`src/rtl/bcd_addsub_seq.sv`:
```
// bcd_addsub_seq: digit-serial multi-digit BCD adder/subtractor.
// Works on one BCD digit per clock, least significant digit first. A digit
// sum above 9 is corrected by adding 6 and generating a decimal carry.
// Operands come in through a valid/ready handshake. The result is held
// under an output valid/ready handshake until the consumer accepts it.
//
// Optional feature macro: BCD_SIGNMAG_EN
//   defined   -> a borrowing subtract is re-complemented serially in a FIX
//                state. The output is then the magnitude, with neg=1.
//   undefined -> subtract results are tens-complement; neg is always 0.
//
// Ports:
//   clk       rising-edge clock
//   rst_n     asynchronous active-low reset
//   in_valid  operands valid          in_ready  block can accept operands
//   a, b      packed BCD operands (digit 0 in bits [3:0])
//   sub       0: a+b+cin, 1: a-b     cin       decimal carry-in for add
//   out_valid result valid            out_ready consumer accepts result
//   sum       packed BCD result
//   cout      add: carry-out, sub: 1 = no borrow
//   neg       result is a negative magnitude
//   err       an input digit of a or b was above 9
module bcd_addsub_seq #(
  parameter int DIGITS = 4
) (
  input  logic              clk,
  input  logic              rst_n,
  input  logic              in_valid,
  output logic              in_ready,
  input  logic [4*DIGITS-1:0] a,
  input  logic [4*DIGITS-1:0] b,
  input  logic              sub,
  input  logic              cin,
  output logic              out_valid,
  input  logic              out_ready,
  output logic [4*DIGITS-1:0] sum,
  output logic              cout,
  output logic              neg,
  output logic              err
);

  localparam int W   = 4 * DIGITS;
  localparam int CW  = $clog2(DIGITS) + 1;
  localparam int TOP = W - 4;

  typedef enum logic [1:0] {
    IDLE = 2'd0,
    RUN  = 2'd1,
    DONE = 2'd2
`ifdef BCD_SIGNMAG_EN
    , FIX = 2'd3
`endif
  } state_t;

  // One decimal digit step. Bit 4 is the carry and bits [3:0] are the digit.
  function automatic logic [4:0] bcd_digit(input logic [3:0] x, input logic [3:0] y, input logic c);
    logic [4:0] z;
    z = {1'b0, x} + {1'b0, y} + {4'd0, c};
    if (z > 5'd9) begin
      bcd_digit = {1'b1, z[3:0] + 4'd6};
    end else begin
      bcd_digit = {1'b0, z[3:0]};
    end
  endfunction

  // Nines' complement of every digit. Digits above 9 wrap deterministically.
  function automatic logic [W-1:0] nines(input logic [W-1:0] v);
    logic [W-1:0] r;
    r = '0;
    for (int i = 0; i < DIGITS; i++) begin
      r[4*i +: 4] = 4'd9 - v[4*i +: 4];
    end
    return r;
  endfunction

  // Flag if any digit is outside the range 0..9.
  function automatic logic non_bcd(input logic [W-1:0] v);
    logic r;
    r = 1'b0;
    for (int i = 0; i < DIGITS; i++) begin
      if (v[4*i +: 4] > 4'd9) begin
        r = 1'b1;
      end else begin
        r = r;
      end
    end
    return r;
  endfunction

  state_t          state_r, state_s;
  logic [W-1:0]    a_r, a_s, b_r, b_s, acc_r, acc_s;
  logic [CW-1:0]   cnt_r, cnt_s;
  logic            carry_r, carry_s;
  logic            errp_r, errp_s;
  logic [4:0]      res_s;
  logic            in_ready_r, in_ready_s, out_valid_r, out_valid_s;
  logic [W-1:0]    sum_r, sum_s;
  logic            cout_r, cout_s, neg_r, neg_s, err_r, err_s;
`ifdef BCD_SIGNMAG_EN
  logic            sub_r, sub_s;
`endif

  // Next-state and datapath decode for the digit-serial sequencer.
  always_comb begin
    state_s  = state_r;
    a_s      = a_r;
    b_s      = b_r;
    acc_s    = acc_r;
    cnt_s    = cnt_r;
    carry_s  = carry_r;
    errp_s   = errp_r;
    res_s    = 5'd0;
    sum_s    = sum_r;
    cout_s   = cout_r;
    neg_s    = neg_r;
    err_s    = err_r;
`ifdef BCD_SIGNMAG_EN
    sub_s    = sub_r;
`endif
    case (state_r)
      IDLE: begin
        if (in_valid) begin
          a_s     = a;
          // Subtraction is A + nines(B) + 1, which is the tens complement of B.
          b_s     = sub ? nines(b) : b;
          carry_s = sub ? 1'b1 : cin;
          errp_s  = non_bcd(a) | non_bcd(b);
          acc_s   = '0;
          cnt_s   = '0;
`ifdef BCD_SIGNMAG_EN
          sub_s   = sub;
`endif
          state_s = RUN;
        end else begin
          state_s = IDLE;
        end
      end
      RUN: begin
        res_s   = bcd_digit(a_r[3:0], b_r[3:0], carry_r);
        // The new digit enters at the top, so digit 0 ends up at bits [3:0].
        acc_s   = (acc_r >> 3'd4) | (W'(res_s[3:0]) << TOP);
        a_s     = a_r >> 3'd4;
        b_s     = b_r >> 3'd4;
        carry_s = res_s[4];
        cnt_s   = cnt_r + CW'(1);
        if (cnt_r == CW'(DIGITS - 1)) begin
          cnt_s = '0;
`ifdef BCD_SIGNMAG_EN
          if (sub_r && !res_s[4]) begin
            // A borrow means the result is negative. Re-complement it to get
            // the magnitude. The +1 of the tens complement enters as carry.
            carry_s = 1'b1;
            state_s = FIX;
          end else begin
            sum_s   = acc_s;
            cout_s  = res_s[4];
            neg_s   = 1'b0;
            err_s   = errp_r;
            state_s = DONE;
          end
`else
          sum_s   = acc_s;
          cout_s  = res_s[4];
          neg_s   = 1'b0;
          err_s   = errp_r;
          state_s = DONE;
`endif
        end else begin
          state_s = RUN;
        end
      end
`ifdef BCD_SIGNMAG_EN
      FIX: begin
        res_s   = bcd_digit(4'd9 - acc_r[3:0], 4'd0, carry_r);
        acc_s   = (acc_r >> 3'd4) | (W'(res_s[3:0]) << TOP);
        carry_s = res_s[4];
        cnt_s   = cnt_r + CW'(1);
        if (cnt_r == CW'(DIGITS - 1)) begin
          cnt_s   = '0;
          sum_s   = acc_s;
          cout_s  = 1'b0;
          neg_s   = 1'b1;
          err_s   = errp_r;
          state_s = DONE;
        end else begin
          state_s = FIX;
        end
      end
`endif
      DONE: begin
        if (out_ready) begin
          state_s = IDLE;
        end else begin
          state_s = DONE;
        end
      end
      default: begin
        state_s = IDLE;
      end
    endcase
    in_ready_s  = (state_s == IDLE);
    out_valid_s = (state_s == DONE);
  end

  // State, working registers and registered outputs.
  always_ff @(posedge clk or negedge rst_n) begin
    if (!rst_n) begin
      state_r     <= IDLE;
      a_r         <= '0;
      b_r         <= '0;
      acc_r       <= '0;
      cnt_r       <= '0;
      carry_r     <= 1'b0;
      errp_r      <= 1'b0;
      in_ready_r  <= 1'b1;
      out_valid_r <= 1'b0;
      sum_r       <= '0;
      cout_r      <= 1'b0;
      neg_r       <= 1'b0;
      err_r       <= 1'b0;
`ifdef BCD_SIGNMAG_EN
      sub_r       <= 1'b0;
`endif
    end else begin
      state_r     <= state_s;
      a_r         <= a_s;
      b_r         <= b_s;
      acc_r       <= acc_s;
      cnt_r       <= cnt_s;
      carry_r     <= carry_s;
      errp_r      <= errp_s;
      in_ready_r  <= in_ready_s;
      out_valid_r <= out_valid_s;
      sum_r       <= sum_s;
      cout_r      <= cout_s;
      neg_r       <= neg_s;
      err_r       <= err_s;
`ifdef BCD_SIGNMAG_EN
      sub_r       <= sub_s;
`endif
    end
  end

  assign in_ready  = in_ready_r;
  assign out_valid = out_valid_r;
  assign sum       = sum_r;
  assign cout      = cout_r;
  assign neg       = neg_r;
  assign err       = err_r;

endmodule

```
`config.mk`:
```
export PLATFORM = asap7
export DESIGN_NAME = bcd_addsub_seq
export DESIGN_NICKNAME = d
export VERILOG_FILES = /design/src/rtl/bcd_addsub_seq.sv
export SDC_FILE = /design/constraint.sdc
export NUM_CORES = 1
export LEC_CHECK = 0
export ABC_AREA = 1
export BUFFER_PORTS_ARGS = -buffer_cell BUFx2_ASAP7_75t_R
export CORE_MARGIN = 0.75
export CORE_UTILIZATION = 37
export CORNER = BC
export CTS_BUF_LIST = BUFx16f_ASAP7_75t_R
export DETAILED_ROUTE_END_ITERATION = 8
export GPL_TIMING_DRIVEN = 0
export PLACE_DENSITY = 0.59
export REMOVE_ABC_BUFFERS = 1
export SLEW_MARGIN = 20
export SYNTH_ARGS = -nofsm -noshare
export SYNTH_HDL_FRONTEND = slang
export SYNTH_SLANG_ARGS = --single-unit
```
`constraint.sdc`:
```
# times in ps, capacitances in fF
create_clock -name clk -period 290 [get_ports clk]
set_input_delay 58 -clock clk [delete_from_list [all_inputs] [get_ports clk]]
set_output_delay 58 -clock clk [all_outputs]
set_load 0.5 [all_outputs]
```
`asap7_excerpts/config.mk`:
```
# Some lines of asap7/config.mk
# The design's config.mk overrides what is set with ?=.
export DONT_USE_CELLS          = *x1p*_ASAP7* *xp*_ASAP7*
export DONT_USE_CELLS          += SDF* ICG*
export PLACE_DENSITY ?= 0.60
export MIN_ROUTING_LAYER       ?= M2
export MIN_CLK_ROUTING_LAYER   ?= M4
export MAX_ROUTING_LAYER       ?= M7
```
`asap7_excerpts/tech.lef`:
```
# Some lines of asap7/lef/asap7_tech_1x_201209.lef
LAYER M1
  TYPE ROUTING ;
  DIRECTION VERTICAL ;
  PITCH 0.036 ;
  WIDTH 0.018 ;
END M1
LAYER M2
  TYPE ROUTING ;
  DIRECTION HORIZONTAL ;
  WIDTH 0.018 ;
  PITCH 0.045 0.036 ;
END M2
LAYER M3
  TYPE ROUTING ;
  DIRECTION VERTICAL ;
  PITCH 0.036 ;
  WIDTH 0.018 ;
END M3
LAYER M4
  TYPE ROUTING ;
  DIRECTION HORIZONTAL ;
  PITCH 0.048 ;
  WIDTH 0.024 ;
END M4
LAYER M5
  TYPE ROUTING ;
  DIRECTION VERTICAL ;
  PITCH 0.048 ;
  WIDTH 0.024 ;
END M5
LAYER M6
  TYPE ROUTING ;
  DIRECTION HORIZONTAL ;
  PITCH 0.064 ;
  WIDTH 0.032 ;
END M6
LAYER M7
  TYPE ROUTING ;
  DIRECTION VERTICAL ;
  PITCH 0.064 ;
  WIDTH 0.032 ;
  TYPE ROUTING ;
  DIRECTION VERTICAL ;
END M7
# Some lines of asap7/lef/asap7sc7p5t_28_R_1x_220121a.lef
SITE asap7sc7p5t
  CLASS CORE ;
  SIZE 0.054 BY 0.270 ;
END asap7sc7p5t
```
`asap7_excerpts/setRC.tcl`:
```
# Some lines of asap7/setRC.tcl
# kohm/um and fF/um, for estimates until the routed wires are extracted.
set_layer_rc -layer M2 -resistance 4.62311E-02 -capacitance 1.84542E-01
set_layer_rc -layer M3 -resistance 3.63251E-02 -capacitance 1.53955E-01
set_layer_rc -layer M4 -resistance 2.03083E-02 -capacitance 1.89434E-01
set_layer_rc -layer M5 -resistance 1.93005E-02 -capacitance 1.71593E-01
set_layer_rc -layer M6 -resistance 1.18619E-02 -capacitance 1.76146E-01
set_layer_rc -layer M7 -resistance 1.25311E-02 -capacitance 1.47030E-01
set_wire_rc -signal -resistance 3.23151E-02 -capacitance 1.73323E-01
set_wire_rc -clock -resistance 5.13971E-02 -capacitance 1.44549E-01
```
`asap7_excerpts/cells.lib`:
```
/* Excerpt of the cell library that the flow read, with its values unchanged. It holds, for a
   selection of cell families, the type with the most instances after synthesis of run 1. Some cells
   of the worst setup path after layout of run 1 are included. Delay tables are given for some arcs
   of that path. All files have the units and conditions of the first. Other cells, attributes and
   tables are omitted. */
/* asap7/lib/NLDM/asap7sc7p5t_AO_RVT_FF_nldm_211120.lib.gz */
library (asap7sc7p5t_AO_RVT_FF_nldm_211120) {
  delay_model : table_lookup;
  capacitive_load_unit (1,ff);
  leakage_power_unit : "1pW";
  time_unit : "1ps";
  voltage_unit : "1V";
  nom_temperature : 0;
  nom_voltage : 0.77;
  operating_conditions (PVT_0P77V_0C) {
    process : 1;
    temperature : 0;
    voltage : 0.77;
  }
  lu_table_template (delay_template_7x7_x1) {
    variable_1 : input_net_transition;
    variable_2 : total_output_net_capacitance;
  }
  cell (AO21x1_ASAP7_75t_R) {
    area : 0.08748;
    leakage_power () {
      value : 82.0151;
    }
    pin (Y) {
      direction : output;
      function : "(A1 * A2) + (B)";
      timing () {
        related_pin : "A2";
        timing_sense : positive_unate;
        timing_type : combinational;
        cell_rise (delay_template_7x7_x1) {
          index_1 ("5, 10, 20, 40, 80, 160, 320");
          index_2 ("0.72, 1.44, 2.88, 5.76, 11.52, 23.04, 46.08");
          values ( \
            "12.3905, 14.6609, 18.7278, 26.4243, 41.5564, 71.7318, 132", \
            "13.773, 16.0403, 20.1113, 27.8128, 42.9539, 73.1253, 133.401", \
            "15.9433, 18.2661, 22.3658, 30.0145, 45.1426, 75.31, 135.583", \
            "18.6427, 20.9522, 25.113, 32.9493, 48.1292, 78.3025, 138.572", \
            "22.2918, 24.644, 28.7704, 36.5386, 51.8416, 82.3442, 142.557", \
            "26.7957, 29.3292, 33.5759, 41.3537, 56.4963, 86.8103, 147.537", \
            "31.6977, 34.6586, 39.2014, 47.1008, 62.3716, 92.7601, 153.257" \
          );
        }
      }
    }
    pin (A1) {
      direction : input;
      capacitance : 0.620008;
      rise_capacitance : 0.620008;
      fall_capacitance : 0.611597;
    }
    pin (A2) {
      direction : input;
      capacitance : 0.634173;
      rise_capacitance : 0.634173;
      fall_capacitance : 0.634001;
    }
    pin (B) {
      direction : input;
      capacitance : 0.634463;
      rise_capacitance : 0.626818;
      fall_capacitance : 0.634463;
    }
  }
}
/* asap7/lib/NLDM/asap7sc7p5t_INVBUF_RVT_FF_nldm_220122.lib.gz */
library (asap7sc7p5t_INVBUF_RVT_FF_nldm_211120) {
  lu_table_template (delay_template_7x7_x1) {
    variable_1 : input_net_transition;
    variable_2 : total_output_net_capacitance;
  }
  cell (INVx1_ASAP7_75t_R) {
    area : 0.04374;
    leakage_power () {
      value : 32.6162;
    }
    pin (Y) {
      direction : output;
      function : "!A";
    }
    pin (A) {
      direction : input;
      capacitance : 0.683716;
      rise_capacitance : 0.683678;
      fall_capacitance : 0.683716;
    }
  }
  cell (INVx2_ASAP7_75t_R) {
    area : 0.05832;
    pin (Y) {
      direction : output;
      function : "!A";
      timing () {
        related_pin : "A";
        timing_sense : negative_unate;
        timing_type : combinational;
        cell_rise (delay_template_7x7_x1) {
          index_1 ("5, 10, 20, 40, 80, 160, 320");
          index_2 ("1.44, 2.88, 5.76, 11.52, 23.04, 46.08, 92.16");
          values ( \
            "4.89116, 6.83512, 10.7036, 18.2808, 33.4802, 63.7118, 124.294", \
            "6.27745, 8.52927, 12.3304, 19.9639, 35.1223, 65.3697, 125.889", \
            "8.25895, 11.2629, 15.8389, 23.4689, 38.5453, 68.7406, 129.233", \
            "10.978, 14.9511, 21.1601, 30.3434, 45.7047, 75.9444, 136.188", \
            "14.7425, 20.1642, 28.4331, 40.8575, 59.4439, 89.9515, 150.031", \
            "20.3441, 27.3995, 38.5863, 55.3843, 80.322, 117.479, 178.268", \
            "28.7247, 38.2065, 52.6754, 75.2637, 109.333, 159.068, 234.122" \
          );
        }
      }
    }
    pin (A) {
      direction : input;
      capacitance : 1.32045;
      rise_capacitance : 1.31949;
      fall_capacitance : 1.32045;
    }
  }
}
/* asap7/lib/NLDM/asap7sc7p5t_SEQ_RVT_FF_nldm_220123.lib */
library (asap7sc7p5t_SEQ_RVT_FF_nldm_220123) {
  cell (DFFASRHQNx1_ASAP7_75t_R) {
    area : 0.37908;
    leakage_power () {
      value : 190.671;
    }
    pin (QN) {
      direction : output;
      function : "IQN";
    }
    pin (CLK) {
      direction : input;
      capacitance : 0.503152;
      rise_capacitance : 0.503152;
      fall_capacitance : 0.502958;
    }
    pin (D) {
      direction : input;
      capacitance : 0.623429;
      rise_capacitance : 0.623429;
      fall_capacitance : 0.620511;
    }
    pin (RESETN) {
      direction : input;
      capacitance : 0.802909;
      rise_capacitance : 0.802909;
      fall_capacitance : 0.800303;
    }
    pin (SETN) {
      direction : input;
      capacitance : 1.16446;
      rise_capacitance : 1.16211;
      fall_capacitance : 1.16446;
    }
    ff (IQN,IQNN) {
      clear : "!SETN";
      clocked_on : "CLK";
      next_state : "!D";
      preset : "!RESETN";
    }
  }
}
```
# After elaboration in Yosys (flattened, before gate mapping)

Cells that the tools add are included.

Add/subtract/negate cells: 8
Equal/unequal tests: 5
Multiplexer cells: 31
Reductions and logical operators: 6
Bitwise logic cells: 2
$lt $le $gt $ge: 9

Operators with widths:

| cell                                                          | count |
|---|---|
| case mux 16 bit (2 select lines)                              | 3 |
| 2-to-1 mux 16 bit                                             | 4 |
| greater-than comparator 4 bit, second input constant          | 8 |
| OR 12 x 16 -> 16 bit                                          | 1 |
| subtractor 4 bit, first input constant                        | 4 |
| 2-to-1 mux 1 bit                                              | 15 |
| 2-to-1 mux 5 bit                                              | 2 |
| 2-to-1 mux 3 bit                                              | 2 |
| case mux 2 bit (3 select lines)                               | 1 |
| case mux 3 bit (2 select lines)                               | 1 |
| AND reduction 2 bit                                           | 3 |
| adder 4 x 4 -> 5 bit                                          | 1 |
| adder 5 x 1 -> 5 bit                                          | 1 |
| greater-than comparator 5 x 4 -> 1 bit, second input constant | 1 |
| adder 4 x 3 -> 4 bit, second input constant                   | 1 |
| == test 2 bit, second input constant                          | 2 |
| zero test 2 bit                                               | 2 |
| 2-to-1 mux 2 bit                                              | 2 |
| adder 3 x 1 -> 3 bit, second input constant                   | 1 |
| == test 3 x 2 -> 1 bit, second input constant                 | 1 |
| == test 2 x 1 -> 1 bit, second input constant                 | 1 |
| inequality test 2 bit, second input constant                  | 1 |
| case mux 1 bit (2 select lines)                               | 1 |
| nonzero test 2 bit                                            | 1 |
| OR 1 bit                                                      | 1 |

Input bits: 38
Register bits after elaboration: 75
Output and inout port bits: 21
Word-level logic and storage cells: 73

# Logic depth before layout (Yosys ltp)

Gate-level depths: netlist of run 1.

Depth after elaboration: 8
Mapped depth: 11
Depth with buffers taken out: 11

# Worst setup path before layout of run 1

OpenSTA, ideal clock, no wires.

Path kind: flip-flop to flip-flop
Start: register b_r[0]
End: register acc_r[13]
Path slack: 34.0 ps
Library setup time: 15.3 ps
Arrival time: 240.6 ps
Clock period less this slack: 256.0 ps
Data required time: 274.7 ps
Buffers on the path: 0
Stages on the path, launching flop included: 11
Cell sequence: DFFASRHQNx1 > INVx1 > FAx1 > INVx1 > AO21x1 > AOI21x1 > FAx1 > INVx1 > OAI21x1 > XOR2x2 > OAI21x1

Word-level cells in the longest chain between the ends: 7
Elaborated cells on any way between the ends: 8
Classes of those cells: add/sub (3); order compare (1); mux (3); bitwise (1)

Ends and longest elaborated chain:

| element                                                                        | RTL line | text |
|---|---|---|
| start, declared                                                                | 91       | `logic [W-1:0] a_r, a_s, b_r, b_s, acc_r, acc_s;` |
| start signal, assigned                                                         | 227      | `b_r <= b_s;` |
| adder 4 x 4 -> 5 bit *                                                         | 58       | `z = {1'b0, x} + {1'b0, y} + {4'd0, c};` |
| adder 5 x 1 -> 5 bit *                                                         | 58       |  |
| adder 4 x 3 -> 4 bit or greater-than comparator 5 x 4 -> 1 bit (tied branches) | 60, 59   |  |
| 2-to-1 mux 5 bit *                                                             | 59       | `if (z > 5'd9) begin` |
| 2-to-1 mux 5 bit *                                                             | 120      | `case (state_r)` |
| OR 12 x 16 -> 16 bit *                                                         | 141      | `acc_s = (acc_r >> 3'd4) \| (W'(res_s[3:0]) << TOP);` |
| case mux 16 bit (2 select lines) *                                             | 120      |  |
| end signal, assigned                                                           | 228      | `acc_r <= acc_s;` |
| end, declared                                                                  | 91       |  |

Every way passes the cells marked *; elsewhere a longest branch is shown, timed or not. The select of a mux whose other input is x is not followed.
A chain may end at the register's enable or synchronous reset.

# Use of the excerpt's cells after synthesis of run 1

Instances and area:

| cell             | count | total area (sq um) |
|---|---|---|
| INVx1            | 85    | 3.718 |
| DFFASRHQNx1      | 70    | 26.536 |
| AO21x1           | 60    | 5.249 |
| other types (29) | 169   | 18.692 |
| total            | 384   | 54.194 |

# Cell delays on the worst setup path of the routed design of run 1

Extracted parasitics: loads include the wires, and delays are computed at the effective capacitance, not at the whole load.

Path kind: flip-flop to flip-flop
Clock arrival at the launching flip-flop: 37.1 ps

Arc by arc:

| cell        | pins      | edge in and out | wire delay to the input (ps) | input transition (ps) | fanout | load (fF) | arc delay (ps) |
|---|---|---|---|---|---|---|---|
| DFFASRHQNx1 | CLK to QN | rise to fall    | 0.0                          | 8.2                   | 17     | 17.70     | 86.4 |
| INVx8       | A to Y    | fall to rise    | 0.9                          | 102.5                 | 6      | 6.28      | 17.3 |
| NOR2x2      | B to Y    | rise to fall    | 0.4                          | 22.0                  | 22     | 21.91     | 29.8 |
| INVx2       | A to Y    | fall to rise    | 8.4                          | 75.8                  | 30     | 30.20     | 62.3 |
| AO21x1      | A2 to Y   | rise to rise    | 13.2                         | 114.5                 | 1      | 0.74      | 24.3 |
| AO21x1      | B to Y    | rise to rise    | 0.1                          | 9.9                   | 1      | 0.72      | 11.8 |
| OA21x2      | B to Y    | rise to rise    | 0.1                          | 9.2                   | 1      | 0.75      | 15.8 |

Arrival time: 307.6 ps
Data required time: 312.3 ps
Path slack: 4.6 ps

==> results of run 1 <==
==> layout by cell type, fill, tap and decap left out, types with 2 or more instances in the layout <==
cell type                 n
AND2x2_ASAP7_75t_R        3
AND3x1_ASAP7_75t_R        6
AND4x1_ASAP7_75t_R        2
AO21x1_ASAP7_75t_R       61
AO22x1_ASAP7_75t_R        7
AO32x1_ASAP7_75t_R       11
AOI21x1_ASAP7_75t_R      11
AOI22x1_ASAP7_75t_R       3
BUFx16f_ASAP7_75t_R      11
BUFx2_ASAP7_75t_R        57
DFFASRHQNx1_ASAP7_75t_R  70
FAx1_ASAP7_75t_R          3
INVx1_ASAP7_75t_R        83
INVx2_ASAP7_75t_R         7
INVx3_ASAP7_75t_R         2
NAND2x1_ASAP7_75t_R      15
NOR2x1_ASAP7_75t_R       23
OA211x2_ASAP7_75t_R       6
OA21x2_ASAP7_75t_R       19
OAI21x1_ASAP7_75t_R      17
OAI22x1_ASAP7_75t_R       5
TIEHIx1_ASAP7_75t_R      70
XOR2x2_ASAP7_75t_R        7
==> worst max-delay path, cell delays in order (launching register included) <==
cell                     delay [ps]
DFFASRHQNx1_ASAP7_75t_R          86
INVx8_ASAP7_75t_R                17
NOR2x2_ASAP7_75t_R               30
INVx2_ASAP7_75t_R                62
AO21x1_ASAP7_75t_R               24
AO21x1_ASAP7_75t_R               12
OA21x2_ASAP7_75t_R               16
==> sequential cells by signal, summed over array words and instances (netlist names) <==
signal and count:
err 1, sum 16, out_valid 1, in_ready 1, carry_r 1, errp_r 1
state_r 1, cnt_r 3, a_r 16, cout 1, acc_r 12, b_r 16
==> worst max-delay path by stage <==
stage / startpoint / to / depth (start not counted)
2_1_floorplan: out_valid / a_r[0] / 5
3_3_place_gp: out_valid / a_r[9] / 5
3_5_place_dp: out_valid / a_r[9] / 5
4_1_cts: b_r[0] / acc_r[13] / 10
5_1_grt: out_valid / b_r[1] / 6
6_report: out_valid / a_r[2] / 6
==> area by class of cell <==
| type | count | area (µm²) | area share, % |
|---|---|---|---|
| timing repair buffer | 60 | 4.884 | 7.412 |
| tie | 71 | 3.106 | 4.712 |
| inverter | 86 | 3.907 | 5.929 |
| clock buffer | 9 | 2.887 | 4.381 |
| sequential | 70 | 26.54 | 40.27 |
| multi-input combinational | 206 | 21.59 | 32.77 |
| tap | 88 | 2.566 | 3.894 |
| clock inverter | 7 | 0.4228 | 0.6416 |
==> power groups by stage <==
stage | combinational (mW) | sequential (mW) | clock (mW)
after floorplan | 1.10 | 0.695 | 0
after global placement | 1.27 | 0.708 | 0
after detailed placement | 1.28 | 0.710 | 0
after CTS | 1.28 | 0.705 | 0.458
after global routing | 1.36 | 0.712 | 0.469
final | 1.29 | 0.703 | 0.453
==> cell families after synthesis <==
kind of cell	count (synthesis)	share of synthesized area [%]
AOI/OAI and AO/OA	141	27.31
adders and majority gates	3	1.130
other	2	0.1614
DFF	70	48.96
buffers and inverters	107	11.41
xor gates and xnor gates	7	2.072
and+or+nand+nor	54	8.959
==> what timing repair did <==
item	in CTS	in global routing
pin swaps	0	2
gates resized for setup	4	1
setup endpoints to repair	46	4
setup buffers	0	1
cloned	1	0
==> per-stage QoR <==
step           utilization, %  total power, mW  instance area, µm²
2_1_floorplan               -            1.791               54.89
3_5_place_dp            42.88            1.991               61.62
4_1_cts                 45.28            2.440               65.07
5_1_grt                 45.86            2.545               65.90
3_3_place_gp            42.88            1.980               61.62
6_report                45.86            2.446               65.90
==> layer usage <==
layer | vias up | part of all wire [%] | GRT usage [%]
M1 | 1413 | - | -
M2 | 2038 | 39 | 15.71
M7 | - | 0 | 0
M5 | 0 | 2.1 | 1.756
M6 | 0 | 0 | 0
M3 | 185 | 50 | 14.71
M4 | 30 | 9.4 | 3.333
==> results.sh, run 1 <==
export IMPL_number_of_cts_inserted_buffers=9
export IMPL_m3WireLength_um=506
export IMPL_first_global_vias=3529
export IMPL_clkPwrFrac_pct=18.5
export IMPL_nets=545
export IMPL_synthDistinctLibCells=32
export IMPL_intPower_mw=1.494
export IMPL_overflow=0
export IMPL_power_ir_vdd_worst_mv=7.893
export IMPL_post_route_cells_drive_above_1_share_pct=22.99
export IMPL_slew_limit_headroom_pct=55.26
export IMPL_hold_worst_slack_ps=24.89
export IMPL_finalSetupViolCount=0
export IMPL_timing_critical_path_to_type="flip-flop"
export IMPL_p_sw_mw=0.9527
export IMPL_critPathArrivalTime_ps=308
export IMPL_worst_ep_required_time_ps=312
export IMPL_grt_setup_unrepaired="no"
export IMPL_synth_most_common_cell="INVx1_ASAP7_75t_R"
export IMPL_numPlacedInstances=577
export IMPL_regToRegStartpoint="out_valid"
export IMPL_sw_frac_of_total_pct=38.94
export IMPL_synthesis_instances=384
export IMPL_floorplan_die_area_um2=185.0
export IMPL_setup_worst_path_start_class="flip-flop"
export IMPL_wl_m2_um=391
export IMPL_die_height_um=13.60
export IMPL_netlist_top_cell_by_area="DFFASRHQNx1_ASAP7_75t_R"
export IMPL_ys_ff_latch=70
export IMPL_ctsRootBufferMaster="BUFx16f_ASAP7_75t_R"
export IMPL_cts_root_to_sink_buffers=2
export IMPL_timing_worst_setup_path_type="flip-flop to flip-flop"
export IMPL_gr_usage_all_layers_pct=7.267
export IMPL_cts_h_tree_lvls=3
export IMPL_finalWirelength_um=1014
export IMPL_run_status="finished clean"
export IMPL_drc_violation_count_after_routing=0
export IMPL_detailroute_wirelength_m4_um=95
export IMPL_globalplace_congestion=0.5259
export IMPL_max_cap_violations=0
export IMPL_finalCritPeriodShare_pct=98.40
export IMPL_detailedRoute_firstPassIterationCount=4
export IMPL_grt_first_pass_wirelength_um=1671
export IMPL_ctsHoldBuffers=0
export IMPL_worstPathMaxFanout=30
export IMPL_maxSlewViolCount=0
export IMPL_yosys_warnings=1
export IMPL_power_frac_comb_pct=52.7
export IMPL_core_rowCount=44
export IMPL_drt_antenna_violating_nets=0
export IMPL_die_w_um=13.60
export IMPL_path_clk_slew_ps=8
export IMPL_post_layout_nonfiller_instances=597
export IMPL_clk_latency_ps=38
export IMPL_synth_area_leaders="DFFASRHQNx1_ASAP7_75t_R, AO21x1_ASAP7_75t_R, INVx1_ASAP7_75t_R"
export IMPL_ys_top_cells_by_count="INVx1_ASAP7_75t_R, DFFASRHQNx1_ASAP7_75t_R, AO21x1_ASAP7_75t_R"
export IMPL_setup_total_negative_slack_ps=0
export IMPL_grt_start_max_net_pins=71
export IMPL_clock_tree_from_tritoncts="done"
export IMPL_leakagePower_nw=28.85
export IMPL_synth_top_flop_cell="DFFASRHQNx1_ASAP7_75t_R"
export IMPL_core_area_um2=143.7
export IMPL_syn_avg_cell_area_um2=0.1411
export IMPL_first_iter_violations=45
export IMPL_vias=3666
export IMPL_clock_fmax_ghz=3.504
export IMPL_io_pins=59
export IMPL_synthesis_area_um2=54.19
export IMPL_clock_sink_count=70
export IMPL_antenna_cells=0
export IMPL_place_worst_setup_slack_ps=-62.74
export IMPL_floorplan_initialDensity_pct=37.71
export IMPL_avgRoutedWirePerCell_um=1.698
export IMPL_power_density_mw_per_mm2=37120
export IMPL_post_route_min_period_ps=285.4
export IMPL_yosys_area_top_type_share_pct=48.96
export IMPL_fin_skew_ps=2.690
export IMPL_pwr_share_seq_pct=28.7
export IMPL_setup_reg_to_reg_worst_slack_ps=5
export IMPL_final_critical_path_setup_slack_ps=4.648
export IMPL_nFillCells=781
export IMPL_rr_worst_depth=6
export IMPL_hp_class="primary input to asynchronous set/reset pin"
export IMPL_detail_route_vias_per_cell=6.141
export IMPL_hpwlAfterDp_um=657.3
export IMPL_asyncSetResetFlopFracSynth_pct=100.0
export IMPL_synth_seq_area_share_pct=48.96
export IMPL_report_final_hold_viol_count=0
export IMPL_area_growth_pct=21.60
export IMPL_input_output_buffers=57
export IMPL_tightest_slew_ps=143.2
export IMPL_critical_path_reg2reg_endpoint="a_r[2]"
(Power assumes the default switching activity.)
==> run 2, diff against run 1 <==
--- a/config.mk
+++ b/config.mk
@@ -5,7 +5,6 @@
 export SDC_FILE = /design/constraint.sdc
 export NUM_CORES = 1
 export LEC_CHECK = 0
-export ABC_AREA = 1
 export BUFFER_PORTS_ARGS = -buffer_cell BUFx2_ASAP7_75t_R
 export CORE_MARGIN = 0.75
 export CORE_UTILIZATION = 37
==> results.sh, run 2 <==
export IMPL_synth_area_leaders="DFFASRHQNx1_ASAP7_75t_R, OA21x2_ASAP7_75t_R, AOI21x1_ASAP7_75t_R"
export IMPL_cts_root_to_sink_buffers=2
export IMPL_worstPathMaxFanout=6
export IMPL_input_output_buffers=57
export IMPL_first_global_vias=3370
export IMPL_gr_usage_all_layers_pct=6.976
export IMPL_avgRoutedWirePerCell_um=1.720
export IMPL_post_route_cells_drive_above_1_share_pct=33.81
export IMPL_slew_limit_headroom_pct=56.78
export IMPL_slowest_stage_cell_cp="FAx1_ASAP7_75t_R"
export IMPL_io_pins=59
export IMPL_setup_worst_path_start_class="flip-flop"
export IMPL_asyncSetResetFlopFracSynth_pct=100.0
export IMPL_yosys_area_top_type_share_pct=48.79
export IMPL_nets=524
export IMPL_clock_sink_count=70
export IMPL_die_w_um=13.62
export IMPL_power_ir_vdd_worst_mv=11.95
export IMPL_grt_first_pass_wirelength_um=1607
export IMPL_area_growth_pct=22.76
export IMPL_netlist_top_cell_by_area="DFFASRHQNx1_ASAP7_75t_R"
export IMPL_finalCritPeriodShare_pct=94.94
export IMPL_synth_top_flop_cell="DFFASRHQNx1_ASAP7_75t_R"
export IMPL_synth_most_common_cell="DFFASRHQNx1_ASAP7_75t_R"
export IMPL_fin_skew_ps=3.073
export IMPL_setup_reg_to_reg_worst_slack_ps=15
export IMPL_hold_worst_slack_ps=30.72
export IMPL_detailedRoute_firstPassIterationCount=2
export IMPL_core_area_um2=143.7
export IMPL_floorplan_initialDensity_pct=37.84
export IMPL_clock_fmax_ghz=3.632
export IMPL_clk_latency_ps=37
export IMPL_max_cap_violations=0
export IMPL_family_with_the_most_delay_on_the_worst_path="adder cells"
export IMPL_overflow=0
export IMPL_synth_seq_area_share_pct=48.79
export IMPL_synthesis_instances=361
export IMPL_finalSetupViolCount=0
export IMPL_drc_violation_count_after_routing=0
export IMPL_totalPowerFinal_mw=2.577
export IMPL_path_cells="INVx1, FAx1, INVx1, FAx1, AND2x2, AO21x1, AO21x1, AO32x1"
export IMPL_yosys_warnings=1
export IMPL_rr_worst_depth=8
export IMPL_report_final_hold_viol_count=0
export IMPL_number_of_cts_inserted_buffers=9
export IMPL_regToRegStartpoint="a_r[0]"
export IMPL_hpwlAfterDp_um=645.5
export IMPL_critPathArrivalTime_ps=306
export IMPL_ctsHoldBuffers=0
export IMPL_antenna_cells=0
export IMPL_post_route_min_period_ps=275.3
export IMPL_clock_tree_from_tritoncts="done"
export IMPL_ys_top_cells_by_count="DFFASRHQNx1_ASAP7_75t_R, INVx1_ASAP7_75t_R, OA21x2_ASAP7_75t_R"
export IMPL_core_rowCount=44
export IMPL_timing_critical_path_to_type="flip-flop"
export IMPL_ys_ff_latch=70
export IMPL_die_height_um=13.62
export IMPL_setup_total_negative_slack_ps=0
export IMPL_vias=3651
export IMPL_crit_buf_inv=2
export IMPL_finalWirelength_um=991
export IMPL_worst_ep_required_time_ps=320
export IMPL_power_density_mw_per_mm2=38590
export IMPL_drt_antenna_violating_nets=0
export IMPL_grt_start_max_net_pins=71
export IMPL_leakagePower_nw=31.39
export IMPL_first_iter_violations=92
export IMPL_critical_path_reg2reg_endpoint="acc_r[13]"
export IMPL_cts_h_tree_lvls=3
export IMPL_syn_avg_cell_area_um2=0.1506
export IMPL_maxSlewViolCount=0
export IMPL_globalplace_congestion=0.5243
export IMPL_tightest_slew_ps=138.3
export IMPL_synthDistinctLibCells=35
export IMPL_floorplan_die_area_um2=185.6
export IMPL_synthesis_area_um2=54.38
export IMPL_path_clk_slew_ps=8
export IMPL_detail_route_vias_per_cell=6.339
export IMPL_hp_class="primary input to asynchronous set/reset pin"
export IMPL_timing_worst_setup_path_type="flip-flop to flip-flop"
export IMPL_run_status="finished clean"
export IMPL_ctsRootBufferMaster="BUFx16f_ASAP7_75t_R"
export IMPL_slowest_delay_ps=79
export IMPL_most_common_layout_cells="DFFASRHQNx1_ASAP7_75t_R, TIEHIx1_ASAP7_75t_R, BUFx2_ASAP7_75t_R"
-- run 2: cell count changes in the layout (fill, tap and decap cells not counted), sizes merged, moves of 12 or more --
cell / previous run / this run
AO21: 62 / 11
INV: 93 / 62
OA211: 6 / 18
NOR2: 24 / 7
OR3: 1 / 25
OAI21: 17 / 4
-- run 2: cells by family after synthesis --
family	synth area share, %
compound gates	23.49
simple gates	14.48
buf+inv	7.936
flops	48.79
xor+xnor	3.539
fa+ha+maj	1.609
other cells	0.1609
-- run 2: area by class of cell --
type	count	area, µm²
Fill cell	755	76.94
Sequential cell	70	26.54
Tie cell	71	3.106
Clock buffer	9	2.887
Multi-Input combinational cell	212	23.47
Timing Repair Buffer	64	5.263
Tap cell	88	2.566
Clock inverter	7	0.4957
Inverter	55	2.435
-- run 2: repair_timing --
| action | in CTS | in global routing |
|---|---|---|
| pin swaps | 0 | 1 |
| resized for setup | 2 | 0 |
| setup buffers | 3 | 2 |
| endpoints found under the setup margin | 34 | 4 |
| endpoints found under the hold margin | 0 | 0 |
-- run 2: worst max path at each step --
| stage | startpoint | end | slack (ps) | cells after the start |
|---|---|---|---|---|
| floorplan | state_r[0] | sum[15] | 16 | 4 |
| global placement | state_r[0] | sum[15] | -18 | 4 |
| detailed placement | state_r[0] | sum[15] | -19 | 4 |
| CTS | a_r[0] | sum[15] | 3 | 9 |
| global route | a_r[0] | acc_r[13] | -0.6 | 8 |
| finish | a_r[0] | acc_r[13] | 15 | 8 |
-- run 2: worst register-to-register path, stage by stage, from the launching register on --
cell	delay (ps)
DFFASRHQNx1_ASAP7_75t_R	45
INVx1_ASAP7_75t_R	13
FAx1_ASAP7_75t_R	26
INVx1_ASAP7_75t_R	15
FAx1_ASAP7_75t_R	79
AND2x2_ASAP7_75t_R	34
AO21x1_ASAP7_75t_R	17
AO21x1_ASAP7_75t_R	18
AO32x1_ASAP7_75t_R	23
-- run 2: power by group --
group,total (mW),switching [mW],internal (mW)
logic,1.35,0.663,0.685
registers,0.769,0.149,0.620
clock network,0.460,0.168,0.292
total,2.58,0.980,1.60
-- run 2: metrics by stage --
stage / util [%] / cells / area [µm²] / setup WS (ps)
4_1_cts: 45.89 / 572 / 65.95 / 2.906
2_1_floorplan: - / 408 / 55.52 / 16.40
5_1_grt: 46.46 / 576 / 66.76 / -0.6382
6_report: 46.46 / 576 / 66.76 / 14.67
3_5_place_dp: 43.31 / 553 / 62.24 / -18.55
3_3_place_gp: 43.31 / 553 / 62.24 / -18.07
-- run 2: per-layer routing --
| metal | GRT usage [%] | routed length [µm] |
|---|---|---|
| M7 | 0 | 0 |
| M2 | 15.51 | 381 |
| M6 | 0 | 0 |
| M5 | 2.115 | 29 |
| M3 | 13.80 | 495 |
| M4 | 2.768 | 84 |
==> run 3, diff against run 2 <==
--- a/config.mk
+++ b/config.mk
@@ -12,7 +12,7 @@
 export CTS_BUF_LIST = BUFx16f_ASAP7_75t_R
 export DETAILED_ROUTE_END_ITERATION = 8
 export GPL_TIMING_DRIVEN = 0
-export PLACE_DENSITY = 0.59
+export PLACE_DENSITY = 0.66
 export REMOVE_ABC_BUFFERS = 1
 export SLEW_MARGIN = 20
 export SYNTH_ARGS = -nofsm -noshare
==> results.sh, run 3 (synthesized netlist as in run 2, its figures left out) <==
export IMPL_grt_setup_unrepaired="no"
export IMPL_area_growth_pct=21.26
export IMPL_final_critical_path_setup_slack_ps=12.62
export IMPL_hpwlAfterDp_um=644.1
export IMPL_drt_antenna_violating_nets=0
export IMPL_floorplan_initialDensity_pct=37.84
export IMPL_first_iter_violations=105
export IMPL_max_cap_violations=0
export IMPL_detailroute_wirelength_m4_um=86
export IMPL_leakagePower_nw=30.58
export IMPL_core_area_um2=143.7
export IMPL_detailedRoute_firstPassIterationCount=4
export IMPL_detail_route_vias_per_cell=6.293
export IMPL_m3WireLength_um=483
export IMPL_slowest_delay_ps=80
export IMPL_worst_ep_required_time_ps=320
export IMPL_overflow=0
export IMPL_avgRoutedWirePerCell_um=1.724
export IMPL_globalplace_congestion=0.5251
export IMPL_tightest_slew_ps=232.6
export IMPL_hp_class="primary input to flip-flop"
export IMPL_clock_tree_from_tritoncts="done"
export IMPL_grt_first_pass_wirelength_um=1614
export IMPL_slew_limit_headroom_pct=27.33
export IMPL_setup_worst_path_start_class="flip-flop"
export IMPL_path_cells="INVx1, FAx1, INVx1, FAx1, AND2x2, AO21x1, AO21x1, AO32x1"
export IMPL_fin_skew_ps=4.285
export IMPL_vias=3606
export IMPL_clock_sink_count=70
export IMPL_die_w_um=13.62
export IMPL_number_of_cts_inserted_buffers=9
export IMPL_cts_root_to_sink_buffers=2
export IMPL_totalPowerFinal_mw=2.547
export IMPL_place_worst_setup_slack_ps=-18.20
export IMPL_cts_h_tree_lvls=3
export IMPL_drc_violation_count_after_routing=0
export IMPL_final_core_util_pct=45.89
export IMPL_slowest_stage_cell_cp="FAx1_ASAP7_75t_R"
export IMPL_input_output_buffers=57
export IMPL_floorplan_die_area_um2=185.6
export IMPL_run_status="finished clean"
export IMPL_wl_m2_um=392
export IMPL_io_pins=59
export IMPL_ctsHoldBuffers=0
export IMPL_core_rowCount=44
export IMPL_first_global_vias=3458
export IMPL_ctsRootBufferMaster="BUFx16f_ASAP7_75t_R"
export IMPL_family_with_the_most_delay_on_the_worst_path="adder cells"
export IMPL_nets=521
export IMPL_nFillCells=735
export IMPL_post_route_cell_area_um2=65.95
export IMPL_clk_latency_ps=38
export IMPL_worstPathMaxFanout=6
export IMPL_maxSlewViolCount=0
export IMPL_path_clk_slew_ps=8
export IMPL_timing_critical_path_to_type="flip-flop"
export IMPL_antenna_cells=0
export IMPL_most_common_layout_cells="DFFASRHQNx1_ASAP7_75t_R, TIEHIx1_ASAP7_75t_R, BUFx2_ASAP7_75t_R"
export IMPL_report_final_hold_viol_count=0
export IMPL_place_area_um2=62.24
export IMPL_critPathArrivalTime_ps=308
export IMPL_crit_buf_inv=2
export IMPL_gr_usage_all_layers_pct=6.937
export IMPL_post_route_min_period_ps=277.4
export IMPL_power_density_mw_per_mm2=38620
export IMPL_clock_fmax_ghz=3.605
export IMPL_finalCritPeriodShare_pct=95.65
export IMPL_finalSetupViolCount=0
export IMPL_die_height_um=13.62
export IMPL_finalWirelength_um=988
export IMPL_post_route_cells_drive_above_1_share_pct=33.20
export IMPL_timing_worst_setup_path_type="flip-flop to flip-flop"
export IMPL_power_ir_vdd_worst_mv=8.303
export IMPL_grt_start_max_net_pins=71
run 3: changes by cell type in the layout (fill, tap and decap cells not counted), sizes merged:
cell	delta
BUF	-3
run 3: worst paths after layout:
kind / start / endpoint / slack [ps] / depth (start not counted)
min in group asynchronous: rst_n / sum[6] / 69 / 1
worst min register to register: b_r[14] / b_r[14] / 38 / 1
worst max register to register: a_r[0] / acc_r[13] / 13 / 8
max in group asynchronous: rst_n / in_ready / 134 / 1
worst max-delay path: a_r[0] / acc_r[13] / 13 / 8
worst min-delay path: a[12] / a_r[12] / 32 / 2
run 3: repair_timing:
item	CTS	global route
resized for setup	1	1
setup endpoints to repair	18	14
pin swaps	0	1
setup buffers	2	2
run 3: through the flow:
stage,std cells,hold slack (ps),TNS [ps]
floorplan,408,32.21,0
global placement,553,37.71,-24.23
detailed placement,553,38.17,-55.49
CTS,571,31.46,0
global route,573,29.84,0
finish,573,32.08,0
run 3: report_power, final:
group | internal, mW | switching, mW
sequential | 0.622 | 0.150
combinational | 0.666 | 0.661
clock | 0.288 | 0.161
total | 1.58 | 0.971
run 3: area by class of cell:
| type | count | area [µm²] | area share, % |
|---|---|---|---|
| clock buffer | 9 | 2.887 | 4.378 |
| clock inverter | 7 | 0.4082 | 0.6191 |
| inverter | 55 | 2.435 | 3.692 |
| multi-input combinational | 212 | 23.47 | 35.60 |
| sequential | 70 | 26.54 | 40.24 |
| tap | 88 | 2.566 | 3.891 |
| tie | 71 | 3.106 | 4.709 |
| timing repair buffer | 61 | 4.534 | 6.876 |
run 3: per-layer routing:
layer  vias to the layer above  track usage, %  share of wire (%)
M5                           0           2.023                2.6
M1                        1379               -                  -
M7                           -               0                  0
M6                           0               0                  0
M3                         170           13.63                 49
M2                        2028           15.77                 40
M4                          29           2.570                8.7
